### config.mk
export PLATFORM = asap7
export DESIGN_NAME = bus_timer
export DESIGN_NICKNAME = d
export VERILOG_FILES = /design/src/rtl/mcu_bus_pkg.sv /design/src/rtl/bus_byte_lane.sv /design/src/rtl/bus_timer.sv
export SDC_FILE = /design/constraint.sdc
export NUM_CORES = 1
export LEC_CHECK = 0
export BUFFER_PORTS_ARGS = -buffer_cell BUFx2_ASAP7_75t_R
export CAP_MARGIN = 20
export CORE_UTILIZATION = 50
export CORNER = BC
export DETAILED_ROUTE_END_ITERATION = 16
export MAX_ROUTING_LAYER = M5
export PLACE_DENSITY = 0.78
export SYNTH_ARGS = -nofsm -noshare
export SYNTH_HDL_FRONTEND = slang
export SYNTH_HIERARCHICAL = 1
export SYNTH_MINIMUM_KEEP_SIZE = 0
export SYNTH_SLANG_ARGS = --single-unit
### constraint.sdc
# times in ps, capacitances in fF
create_clock -name clk -period 1070 [get_ports clk]
set_input_delay 214 -clock clk [delete_from_list [all_inputs] [get_ports clk]]
set_output_delay 214 -clock clk [all_outputs]
set_load 1 [all_outputs]
### src/rtl/mcu_bus_pkg.sv
// Shared definitions for peripherals on the CPU_RV32I data bus: access types,
// timer register offsets and bit positions.
package mcu_bus_pkg;

  typedef enum logic [2:0] {
    BUS_B  = 3'b000,
    BUS_H  = 3'b001,
    BUS_W  = 3'b010,
    BUS_BU = 3'b100,
    BUS_HU = 3'b101
  } bus_ctrl_e;

  localparam logic [7:0] TMR_CTRL   = 8'h00;
  localparam logic [7:0] TMR_PSC    = 8'h04;
  localparam logic [7:0] TMR_CNT    = 8'h08;
  localparam logic [7:0] TMR_CMP    = 8'h0C;
  localparam logic [7:0] TMR_STATUS = 8'h10;

  localparam int CTRL_EN          = 0;
  localparam int CTRL_AUTO_RELOAD = 1;
  localparam int CTRL_IRQ_EN      = 2;
  localparam int STAT_MATCH       = 0;
  localparam int STAT_OVF         = 1;

endpackage

### src/rtl/bus_byte_lane.sv
// Byte-lane steering for 32-bit bus registers: merges a B/H/W store into an
// existing word and extracts/extends a B/H/W load from a word.
module bus_byte_lane
  import mcu_bus_pkg::*;
(
  input  logic [31:0] old_word,
  input  logic [31:0] wdata,
  input  logic [1:0]  lane,
  input  logic [2:0]  ctrl,
  output logic [31:0] wr_word,
  output logic        wr_valid,
  input  logic [31:0] rd_word,
  output logic [31:0] rd_data
);

  function automatic logic [31:0] ext8(input logic [7:0] b, input logic sgn);
    logic signed [7:0]  s8;
    logic signed [31:0] s32;
    s8  = b;
    s32 = s8;
    return sgn ? s32 : {24'd0, b};
  endfunction

  function automatic logic [31:0] ext16(input logic [15:0] h, input logic sgn);
    logic signed [15:0] s16;
    logic signed [31:0] s32;
    s16 = h;
    s32 = s16;
    return sgn ? s32 : {16'd0, h};
  endfunction

  always_comb begin
    wr_word  = old_word;
    wr_valid = 1'b0;
    case (ctrl)
      BUS_B, BUS_BU: begin
        wr_valid = 1'b1;
        wr_word[{lane, 3'b000} +: 8] = wdata[7:0];
      end
      BUS_H, BUS_HU: begin
        if (!lane[0]) begin
          wr_valid = 1'b1;
          wr_word[{lane[1], 4'b0000} +: 16] = wdata[15:0];
        end
      end
      BUS_W: begin
        if (lane == 2'b00) begin
          wr_valid = 1'b1;
          wr_word  = wdata;
        end
      end
      default: ;
    endcase
  end

  always_comb begin
    rd_data = 32'd0;
    case (ctrl)
      BUS_B:  rd_data = ext8(rd_word[{lane, 3'b000} +: 8], 1'b1);
      BUS_BU: rd_data = ext8(rd_word[{lane, 3'b000} +: 8], 1'b0);
      BUS_H:  if (!lane[0]) rd_data = ext16(rd_word[{lane[1], 4'b0000} +: 16], 1'b1);
      BUS_HU: if (!lane[0]) rd_data = ext16(rd_word[{lane[1], 4'b0000} +: 16], 1'b0);
      BUS_W:  if (lane == 2'b00) rd_data = rd_word;
      default: ;
    endcase
  end

endmodule

### src/rtl/bus_timer.sv
// Memory-mapped prescaled up-counter with compare match, optional auto-reload,
// overflow flag and level interrupt on the CPU_RV32I data bus.
module bus_timer
  import mcu_bus_pkg::*;
#(
  parameter int ADDR_W = 8,
  parameter int CNT_W  = 32
) (
  input  logic              clk,
  input  logic              reset,
  input  logic              sel,
  input  logic              we,
  input  logic [ADDR_W-1:0] addr,
  input  logic [2:0]        ramControl,
  input  logic [31:0]       wData,
  output logic [31:0]       rData,
  output logic              irq
);

  logic [2:0]       ctrl_q,    ctrl_d;
  logic [CNT_W-1:0] psc_q,     psc_d;
  logic [CNT_W-1:0] cnt_q,     cnt_d;
  logic [CNT_W-1:0] cmp_q,     cmp_d;
  logic [1:0]       status_q,  status_d;
  logic [CNT_W-1:0] psc_cnt_q, psc_cnt_d;
  logic             irq_q,     irq_d;

  logic [2:0]  idx;
  logic        reg_hit;
  logic [31:0] rd_word, merge_old, wr_word, lane_rd;
  logic        wr_valid, wr_en;
  logic        wr_ctrl, wr_psc, wr_cnt, wr_cmp, wr_status;
  logic        tick, cmp_hit, reload, match_set, ovf_set;
  logic [1:0]  w1c;

  assign idx     = addr[4:2];
  assign reg_hit = (addr[ADDR_W-1:5] == '0) && (idx <= TMR_STATUS[4:2]);

  always_comb begin
    rd_word = 32'd0;
    if (reg_hit) begin
      case (idx)
        TMR_CTRL[4:2]:   rd_word = {29'd0, ctrl_q};
        TMR_PSC[4:2]:    rd_word = psc_q;
        TMR_CNT[4:2]:    rd_word = cnt_q;
        TMR_CMP[4:2]:    rd_word = cmp_q;
        TMR_STATUS[4:2]: rd_word = {30'd0, status_q};
        default:         rd_word = 32'd0;
      endcase
    end
  end

  // STATUS merges against zero so only the lanes actually written act as W1C.
  assign merge_old = (idx == TMR_STATUS[4:2]) ? 32'd0 : rd_word;

  bus_byte_lane u_lane (
    .old_word (merge_old),
    .wdata    (wData),
    .lane     (addr[1:0]),
    .ctrl     (ramControl),
    .wr_word  (wr_word),
    .wr_valid (wr_valid),
    .rd_word  (rd_word),
    .rd_data  (lane_rd)
  );

  assign rData     = sel ? lane_rd : 32'd0;
  assign wr_en     = sel & we & wr_valid & reg_hit;
  assign wr_ctrl   = wr_en & (idx == TMR_CTRL[4:2]);
  assign wr_psc    = wr_en & (idx == TMR_PSC[4:2]);
  assign wr_cnt    = wr_en & (idx == TMR_CNT[4:2]);
  assign wr_cmp    = wr_en & (idx == TMR_CMP[4:2]);
  assign wr_status = wr_en & (idx == TMR_STATUS[4:2]);

  assign tick    = ctrl_q[CTRL_EN] & (psc_cnt_q == psc_q);
  assign cmp_hit = (cnt_q == cmp_q);
  assign reload  = cmp_hit & ctrl_q[CTRL_AUTO_RELOAD];

  always_comb begin
    ctrl_d = wr_ctrl ? wr_word[2:0] : ctrl_q;
    psc_d  = wr_psc  ? wr_word      : psc_q;
    cmp_d  = wr_cmp  ? wr_word      : cmp_q;

    psc_cnt_d = psc_cnt_q;
    if (wr_psc)
      psc_cnt_d = '0;
    else if (ctrl_q[CTRL_EN])
      psc_cnt_d = tick ? '0 : psc_cnt_q + 1'b1;

    // A bus write to CNT swallows that cycle's tick, including its flags.
    cnt_d     = cnt_q;
    match_set = 1'b0;
    ovf_set   = 1'b0;
    if (wr_cnt) begin
      cnt_d = wr_word;
    end else if (tick) begin
      match_set = cmp_hit;
      ovf_set   = !reload && (cnt_q == '1);
      cnt_d     = reload ? '0 : cnt_q + 1'b1;
    end

    w1c = wr_status ? wr_word[1:0] : 2'b00;
    status_d = (status_q & ~w1c);
    status_d[STAT_MATCH] = status_d[STAT_MATCH] | match_set;
    status_d[STAT_OVF]   = status_d[STAT_OVF]   | ovf_set;

    irq_d = ctrl_d[CTRL_IRQ_EN] & (|status_d);
  end

  always_ff @(posedge clk) begin
    if (reset) begin
      ctrl_q    <= 3'd0;
      psc_q     <= '0;
      cnt_q     <= '0;
      cmp_q     <= '1;
      status_q  <= 2'd0;
      psc_cnt_q <= '0;
      irq_q     <= 1'b0;
    end else begin
      ctrl_q    <= ctrl_d;
      psc_q     <= psc_d;
      cnt_q     <= cnt_d;
      cmp_q     <= cmp_d;
      status_q  <= status_d;
      psc_cnt_q <= psc_cnt_d;
      irq_q     <= irq_d;
    end
  end

  assign irq = irq_q;

endmodule
==> metrics.yaml, run 1 <==
status: "completed"
synthFlopType: "DFFHQNx1"
p_leak_nw: 108
synth_common_cells: "NAND2x1, DFFHQNx1, AO21x1"
hold_path.class: "reg -> reg"
hold_viol_final: 0
crit_fanout: 35
max_cap_violations: 0
nNetsFinal: 1259
skew_ps: 6.74
core_um2: 283
post-route-period-util: 0.728
slew_headroom: 0.291
ios: 80
setup_viol: 0
criticalPathCategory: "in -> out"
track_usage: 0.170
tightest_slew_ps: 227
fp.dieW_um: 19.0
placed_cells: 1317
grt_busiest_layer: "M2"
yosysWarnings: 33
die_area_um2: 360
cp_data_arrival_time_ps: 565
peakVddDrop_mv: 1.28
overflow: 0
synth_fa_ha_area_frac: 0
clk_latency_ps: 65
cts_tree: "done"
period_minus_slack_ps: 779
post-cts-setup-buffer-count: 0
wirelength_um: 4000
synthCells: 1199
area_growth_pct: 5.54
firstDrtPassIters: 4
clkSinkCount: 134
synth-compound-area-share: 0.265
drt_iter0_markers: 396
drv_slew: 0
cp-end-kind: "primary output"
ys_types: 46
hold_buffers: 0
routed-via-count: 11700
setup_slack_ps: 291
yosysSeqAreaShare: 0.272
powerDensity_nw_per_um2: 2960
row_count: 62
pre_cts_slack_ps: 301
synth_top_area_cell: "DFFHQNx1"
synthXorXnorAreaFrac: 0.0704
clkTransAtPathRegs_ps: 14
wl_per_cell_um: 2.97
ys_seq_elements: 134
cts_buffer_depth: 2
antenna_cells: 0
initial_utilization: 0.508
hpwl_um: 3000
syn_area_um2: 144
stdcell_count: 1348
synth_nets: 1246
numCtsBuffers: 17
nFillCells: 1457
gr-usage-m2: 0.308
grt_max_degree: 65
fin_setup_tns_ps: 0
cts-resized-gates: 0
drc: 0
grt_pass1_wl_um: 5820
grtUsagem4: 0.0373
hold_slack_ps: 48.6
io_buffers: 79
ant_nets: 0
yosysMostFrequentCell: "NAND2x1"
gp_congestion: 0.733
drive_above_1_share: 0.379
finalCoreUtilization: 0.537
async_reset_ff_frac: 0
synth_comb_area_leader: "simple AND/OR/NAND/NOR gates"
synth_area_leaders: "DFFHQNx1, NAND2x1, AO21x1, XOR2x2, AND2x2"
htree_levels: 4
fmax_mhz: 1280
rsz0062_at_grt: "false"
synth_top_area_share: 0.272
synth_simple_gate_area_share: 0.322
use_m3: 0.260
avgViaCountPerCell: 8.70
first_global_vias: 9904
die_y_um: 19.0
cts_root_buf: "BUFx4"
start_kind: "input pin"
critPathRequiredTime_ps: 856
post_synth.cell_area_avg_um2: 0.120
[flip-flops by register name (all words and copies together), names as in the netlist]
name       flops
psc_q         32
irq            1
psc_cnt_q     32
cnt_q         32
ctrl_q         3
cmp_q         32
status_q       2
[logic make-up (layout without fill, tap and decap cells)]
kind of cell           count (synthesis)  in the layout
buffers and inverters                152            177
AND/OR/NAND/NOR                      512            512
XOR/XNOR                              63             63
AO/OA/AOI/OAI                        338            338
flip-flops                           134            134
[per-stage QoR]
stage / area, µm² / total power, mW
2_1_floorplan: 144 / 0.227
3_3_place_gp: 146 / 0.234
3_5_place_dp: 146 / 0.234
4_1_cts: 152 / 0.448
5_1_grt: 152 / 0.456
6_report: 152 / 0.449
[power breakdown]
part	total (mW)	internal, mW	switching [mW]
logic	0.0397	0.0145	0.0252
clock network	0.220	0.135	0.0856
registers	0.189	0.189	0.000255
[critical path: stages]
cell and delay (ps):
BUFx2 41, INVx1 35, NAND2x1 77, NOR2x1 18, OA21x2 24, AND2x4 15, AO21x2 20, OA211x2 44
OR3x2 32, AND2x2 14, BUFx2 14
[cells in the final DEF, fill, tap and decap left out, drive strengths merged, types with 5 or more instances in the layout]
cell and n:
DFFHQN 134, OAI22 9, AO221 14, XNOR2 7, AND2 98, AND3 63, OA211 68, AOI21 10
OR4 37, OAI21 9, AO32 40, AO222 8, NAND2 142, OR3 61, AND4 5, AO21 105
OR5 5, XOR2 56, NOR2 39, BUF 107, OR2 56, OA21 35, INV 70, AO22 30
[cell type report]
class | instances | area, µm² | area share
tap | 124 | 3.62 | 0.0238
timing repair buffer | 82 | 6.02 | 0.0397
inverter | 64 | 2.81 | 0.0185
multi-input combinational | 913 | 94.6 | 0.623
clock inverter | 6 | 0.598 | 0.00394
clock buffer | 25 | 5.06 | 0.0333
sequential | 134 | 39.1 | 0.257
[layer usage]
| metal | part of all wire | routed length, µm |
|---|---|---|
| M4 | 0.15 | 602 |
| M3 | 0.47 | 1890 |
| M7 | 0 | 0 |
| M5 | 0.029 | 117 |
| M6 | 0 | 0 |
| M2 | 0.35 | 1400 |
[path summary, 6_finish.rpt]
| kind | from | endpoint | slack, ps | cells past startpoint |
|---|---|---|---|---|
| worst max-delay path | addr[2] | rData[22] | 291 | 11 |
| worst min register to register | psc_cnt_q[31]$_SDFFE_PP0P_ | psc_cnt_q[31]$_SDFFE_PP0P_ | 49 | 2 |
| worst min-delay path | psc_cnt_q[31]$_SDFFE_PP0P_ | psc_cnt_q[31]$_SDFFE_PP0P_ | 49 | 2 |
| worst max register to register | psc_q[9]$_SDFFE_PP0P_ | psc_cnt_q[27]$_SDFFE_PP0P_ | 705 | 7 |
Power figures use the tool's default switching activity.
==> inputs of run 2 (changes only) <==
--- a/config.mk
+++ b/config.mk
@@ -11,7 +11,7 @@
 export CORNER = BC
 export DETAILED_ROUTE_END_ITERATION = 16
 export MAX_ROUTING_LAYER = M5
-export PLACE_DENSITY = 0.78
+export PLACE_DENSITY = 0.81
 export SYNTH_ARGS = -nofsm -noshare
 export SYNTH_HDL_FRONTEND = slang
 export SYNTH_HIERARCHICAL = 1
==> constraint.sdc (replaced) <==
# times in ps, capacitances in fF
create_clock -name clk -period 640 [get_ports clk]
set_input_delay 128 -clock clk [delete_from_list [all_inputs] [get_ports clk]]
set_output_delay 128 -clock clk [all_outputs]
set_load 1 [all_outputs]
==> run 2 against run 1 <==
Net effect:
- sequential share of layout area down 0.22 points
- setup slack worse by 200 ps
- count of clock-buffer cells in the layout is 2 lower
- die area did not move
- cell area is 0.85% higher
- combinational power grew 70%
- global-route usage is essentially flat
- register-to-register slack got worse by 420 ps
- core utilization up 0.45 points
- highest routed layer unchanged
==> metrics.yaml, run 2 (synthesized netlist as in run 1, its figures left out) <==
hold_viol_final: 0
total_power_mw: 0.757
initial_utilization: 0.508
die_area_um2: 360
grt_pass1_wl_um: 5890
clkSinkCount: 134
hpwl_um: 3010
drive_above_1_share: 0.384
overflow: 0
hold_buffers: 0
wl_m4_um: 694
grt_max_degree: 51
numCtsBuffers: 17
path_cells: "BUFx2 > NAND2x1 > NOR2x1 > OA21x2 > AND2x4 > AO21x2 > AND4x1 > OR3x2 > AND2x2 > BUFx2"
slew_headroom: 0.469
skew_ps: 4.83
ant_nets: 0
die_y_um: 19.0
area_growth_pct: 6.44
hold_path.class: "reg -> reg"
critPathRequiredTime_ps: 512
firstDrtPassIters: 4
core_um2: 283
htree_levels: 4
final_cell_mix: "NAND2x1, DFFHQNx1, AO21x1"
wirelength_um: 3990
criticalPathCategory: "in -> out"
slowest_delay_ps: 55
crit_fanout: 34
status: "completed"
routed-via-count: 11800
row_count: 62
cp-end-kind: "primary output"
rsz0062_at_grt: "false"
nNetsFinal: 1267
cts_root_buf: "BUFx4"
ios: 80
io_buffers: 79
highest_layer: "M5"
cp_slowest_cell: "NAND2x1"
wl_per_cell_um: 2.94
tightest_slew_ps: 170
wl_m2_um: 1340
antenna_cells: 0
drt_iter0_markers: 409
cts_buffer_depth: 2
first_global_vias: 10100
period_minus_slack_ps: 547
drc: 0
peakVddDrop_mv: 2.21
start_kind: "input pin"
fin_setup_tns_ps: 0
powerDensity_nw_per_um2: 4950
gp_congestion: 0.749
track_usage: 0.170
setup_slack_ps: 93.3
clkTransAtPathRegs_ps: 12
clk_latency_ps: 64
cts_tree: "done"
post-cts-setup-buffer-count: 0
avgViaCountPerCell: 8.72
fp.dieW_um: 19.0
cp_data_arrival_time_ps: 419
layout_commonest_cell: "NAND2x1"
p_leak_nw: 109
cpMostUsedCell: "BUFx2"
pre_cts_slack_ps: 103
post-route-period-util: 0.854
finalCoreUtilization: 0.541
cts-resized-gates: 0
fmax_mhz: 1830
m3_length_um: 1860
drv_slew: 0
setup_viol: 0
max_cap_violations: 0
==> run 2: cell types whose count changed in the layout (fill, tap and decap cells not counted), moves of 2 or more <==
| cell | previous run | this run |
|---|---|---|
| BUFx2 | 79 | 81 |
| BUFx3 | 3 | 10 |
| BUFx4f | 5 | 0 |
| CKINVDCx5p33 | 0 | 2 |
| INVx5 | 1 | 3 |
==> run 2: final cells by class <==
class / instances / area, µm²
Clock buffer: 23 / 4.86
Multi-Input combinational cell: 913 / 94.6
Sequential cell: 134 / 39.1
Clock inverter: 9 / 1.33
Fill cell: 1402 / 130
Inverter: 64 / 2.81
Timing Repair Buffer: 90 / 6.78
Tap cell: 124 / 3.62
==> run 2: worst paths after layout <==
path	start	to	slack (ps)	cells past startpoint
hold reg to reg	psc_cnt_q[29]$_SDFFE_PP0P_	psc_cnt_q[29]$_SDFFE_PP0P_	49	2
setup reg to reg	psc_q[18]$_SDFFE_PP0P_	psc_cnt_q[27]$_SDFFE_PP0P_	282	7
setup / recovery	addr[3]	rData[30]	93	10
hold / removal	psc_cnt_q[29]$_SDFFE_PP0P_	psc_cnt_q[29]$_SDFFE_PP0P_	49	2
==> run 2: per-layer routing <==
metal	up-vias	global-route usage
M2	6188	0.309
M6	0	-
M7	-	-
M5	0	0.0269
M1	4320	-
M4	125	0.0471
M3	1203	0.254
==> run 2: report_power, final <==
group / total, mW / switching (mW) / leakage, nW / internal, mW
clock: 0.374 / 0.149 / 5.39 / 0.225
combinational: 0.0673 / 0.0426 / 82.8 / 0.0246
sequential: 0.316 / 0.000418 / 20.8 / 0.316
==> run 2: worst max-delay path: cells and delay by family <==
kind	cells	cell delay [ps]
AO/OA/AOI/OAI	2	43
buffers and inverters	2	48
AND/OR/NAND/NOR	6	174
==> run 2: per-stage QoR <==
stage | hold slack (ps) | cells | area (µm²)
after floorplan | 46.4 | 1199 | 144
after global placement | 47.6 | 1325 | 147
after detailed placement | 48.6 | 1325 | 147
after CTS | 49.0 | 1357 | 153
after global routing | 50.2 | 1357 | 153
final | 49.3 | 1357 | 153
==> inputs of run 3 (changes only) <==
--- a/config.mk
+++ b/config.mk
@@ -7,11 +7,13 @@
 export LEC_CHECK = 0
 export BUFFER_PORTS_ARGS = -buffer_cell BUFx2_ASAP7_75t_R
 export CAP_MARGIN = 20
+export CORE_ASPECT_RATIO = 0.5
 export CORE_UTILIZATION = 50
 export CORNER = BC
 export DETAILED_ROUTE_END_ITERATION = 16
 export MAX_ROUTING_LAYER = M5
 export PLACE_DENSITY = 0.81
+export SETUP_SLACK_MARGIN = 5.0
 export SYNTH_ARGS = -nofsm -noshare
 export SYNTH_HDL_FRONTEND = slang
 export SYNTH_HIERARCHICAL = 1
==> run 3 against run 2 <==
Net effect:
- hold slack better by 0.57 ps
- setup slack improved by 9.0 ps
- non-clock buffer count stayed put
- clock power up 42%
- sequential share of layout area shrank 0.25 points
- combinational power rose by 0.6%
- fmax up 1.7%
- critical path depth unchanged
- largest power group unchanged
==> metrics.yaml, run 3 (synthesized netlist as in run 1, its figures left out) <==
drive_above_1_share: 0.384
p_int_mw: 0.710
period_minus_slack_ps: 538
ant_nets: 0
initial_utilization: 0.506
hold_viol_final: 0
die_area_um2: 364
gp_congestion: 0.724
pre_cts_slack_ps: 112
wl_per_cell_um: 3.09
wl_m2_um: 1340
layout_commonest_cell: "NAND2x1"
stdcell_count: 1321
firstDrtPassIters: 5
grt_max_degree: 45
hpwl_um: 3050
setup_slack_ps: 102
slew_headroom: 0.463
cp_data_arrival_time_ps: 410
first_global_vias: 10500
cts_buffer_depth: 2
routed-via-count: 12100
placed_cells: 1289
m3_length_um: 1860
critPathRequiredTime_ps: 512
antenna_cells: 0
drv_slew: 0
tightest_slew_ps: 172
overflow: 0
combPwrFrac: 0.074
start_kind: "input pin"
clk_latency_ps: 62
peakVddDrop_mv: 2.66
sw_frac_of_total: 0.224
drc: 0
fp.dieW_um: 26.0
post-route-period-util: 0.840
hold_path.class: "reg -> reg"
final-seq-area_um2: 39.1
nNetsFinal: 1267
io_buffers: 79
numCtsBuffers: 17
crit_fanout: 24
clkSinkCount: 134
switching_power_mw: 0.205
total_power_mw: 0.915
final_cell_mix: "NAND2x1, DFFHQNx1, AO21x1"
cts_tree: "done"
core_um2: 284
track_usage: 0.173
area_growth_pct: 7.47
powerDensity_nw_per_um2: 5920
dpl_cell_area_um2: 146
multi_input_area_um2: 94.6
skew_ps: 6.95
avgViaCountPerCell: 9.16
power_frac_clock: 0.579
die_y_um: 14.0
grt_pass1_wl_um: 6030
fmax_mhz: 1860
criticalPathCategory: "in -> out"
hold_buffers: 0
status: "completed"
rsz0062_at_grt: "false"
cts-resized-gates: 0
p_leak_nw: 112
ios: 80
wl_m4_um: 759
nFillCells: 1340
setup_viol: 0
drt_iter0_markers: 420
clkTransAtPathRegs_ps: 10
fin_setup_tns_ps: 0
row_count: 44
fin_area_um2: 155
cp-end-kind: "primary output"
max_cap_violations: 0
wirelength_um: 4080
power_frac_seq: 0.347
post-cts-setup-buffer-count: 0
cts_root_buf: "BUFx8"
htree_levels: 4
## run 3: changes by cell type in the layout (fill, tap and decap cells not counted), sizes merged
cell	before	now
BUF	113	119
INV	71	66
CKINVDC	2	1
## run 3: area by class of cell
type | instances | share of cell area
Multi-Input combinational cell | 913 | 0.612
Sequential cell | 134 | 0.253
Clock buffer | 29 | 0.0528
Timing Repair Buffer | 90 | 0.0439
Inverter | 64 | 0.0182
Tap cell | 88 | 0.0166
Clock inverter | 3 | 0.00358
## run 3: metrics by stage
stage / hold WS [ps] / utilization
after global routing: 51.6 / 0.544
after global placement: 47.9 / 0.513
after CTS: 49.6 / 0.544
after floorplan: 46.4 / -
after detailed placement: 49.4 / 0.513
final: 49.8 / 0.544
## run 3: layer usage
layer / up-vias / track usage / part of all wire
M7: - / - / 0
M6: 0 / - / 0
M5: 0 / 0.0311 / 0.032
M4: 181 / 0.0505 / 0.19
M3: 1332 / 0.258 / 0.45
M2: 6270 / 0.308 / 0.33
M1: 4319 / - / -
## run 3: worst paths after layout
path	from	to	slack, ps	cells past startpoint
setup reg to reg	psc_q[30]$_SDFFE_PP0P_	psc_cnt_q[27]$_SDFFE_PP0P_	271	7
hold reg to reg	psc_cnt_q[29]$_SDFFE_PP0P_	psc_cnt_q[29]$_SDFFE_PP0P_	50	2
hold / removal	psc_cnt_q[29]$_SDFFE_PP0P_	psc_cnt_q[29]$_SDFFE_PP0P_	50	2
setup / recovery	addr[3]	rData[22]	102	10
## run 3: power by group through the flow
stage	sequential (mW)	clock (mW)	combinational, mW
3_3_place_gp	0.327	0	0.0652
4_1_cts	0.318	0.528	0.0658
3_5_place_dp	0.327	0	0.0655
2_1_floorplan	0.327	0	0.0524
5_1_grt	0.317	0.538	0.0690
6_report	0.318	0.530	0.0677
## run 3: worst max-delay path: stages
cell and delay [ps]:
BUFx2 30, NAND2x1 45, BUFx3 34, NOR2x1 11, OA21x2 20, AO21x2 20, OA211x2 46, OR3x2 33
AND2x2 15, BUFx2 14
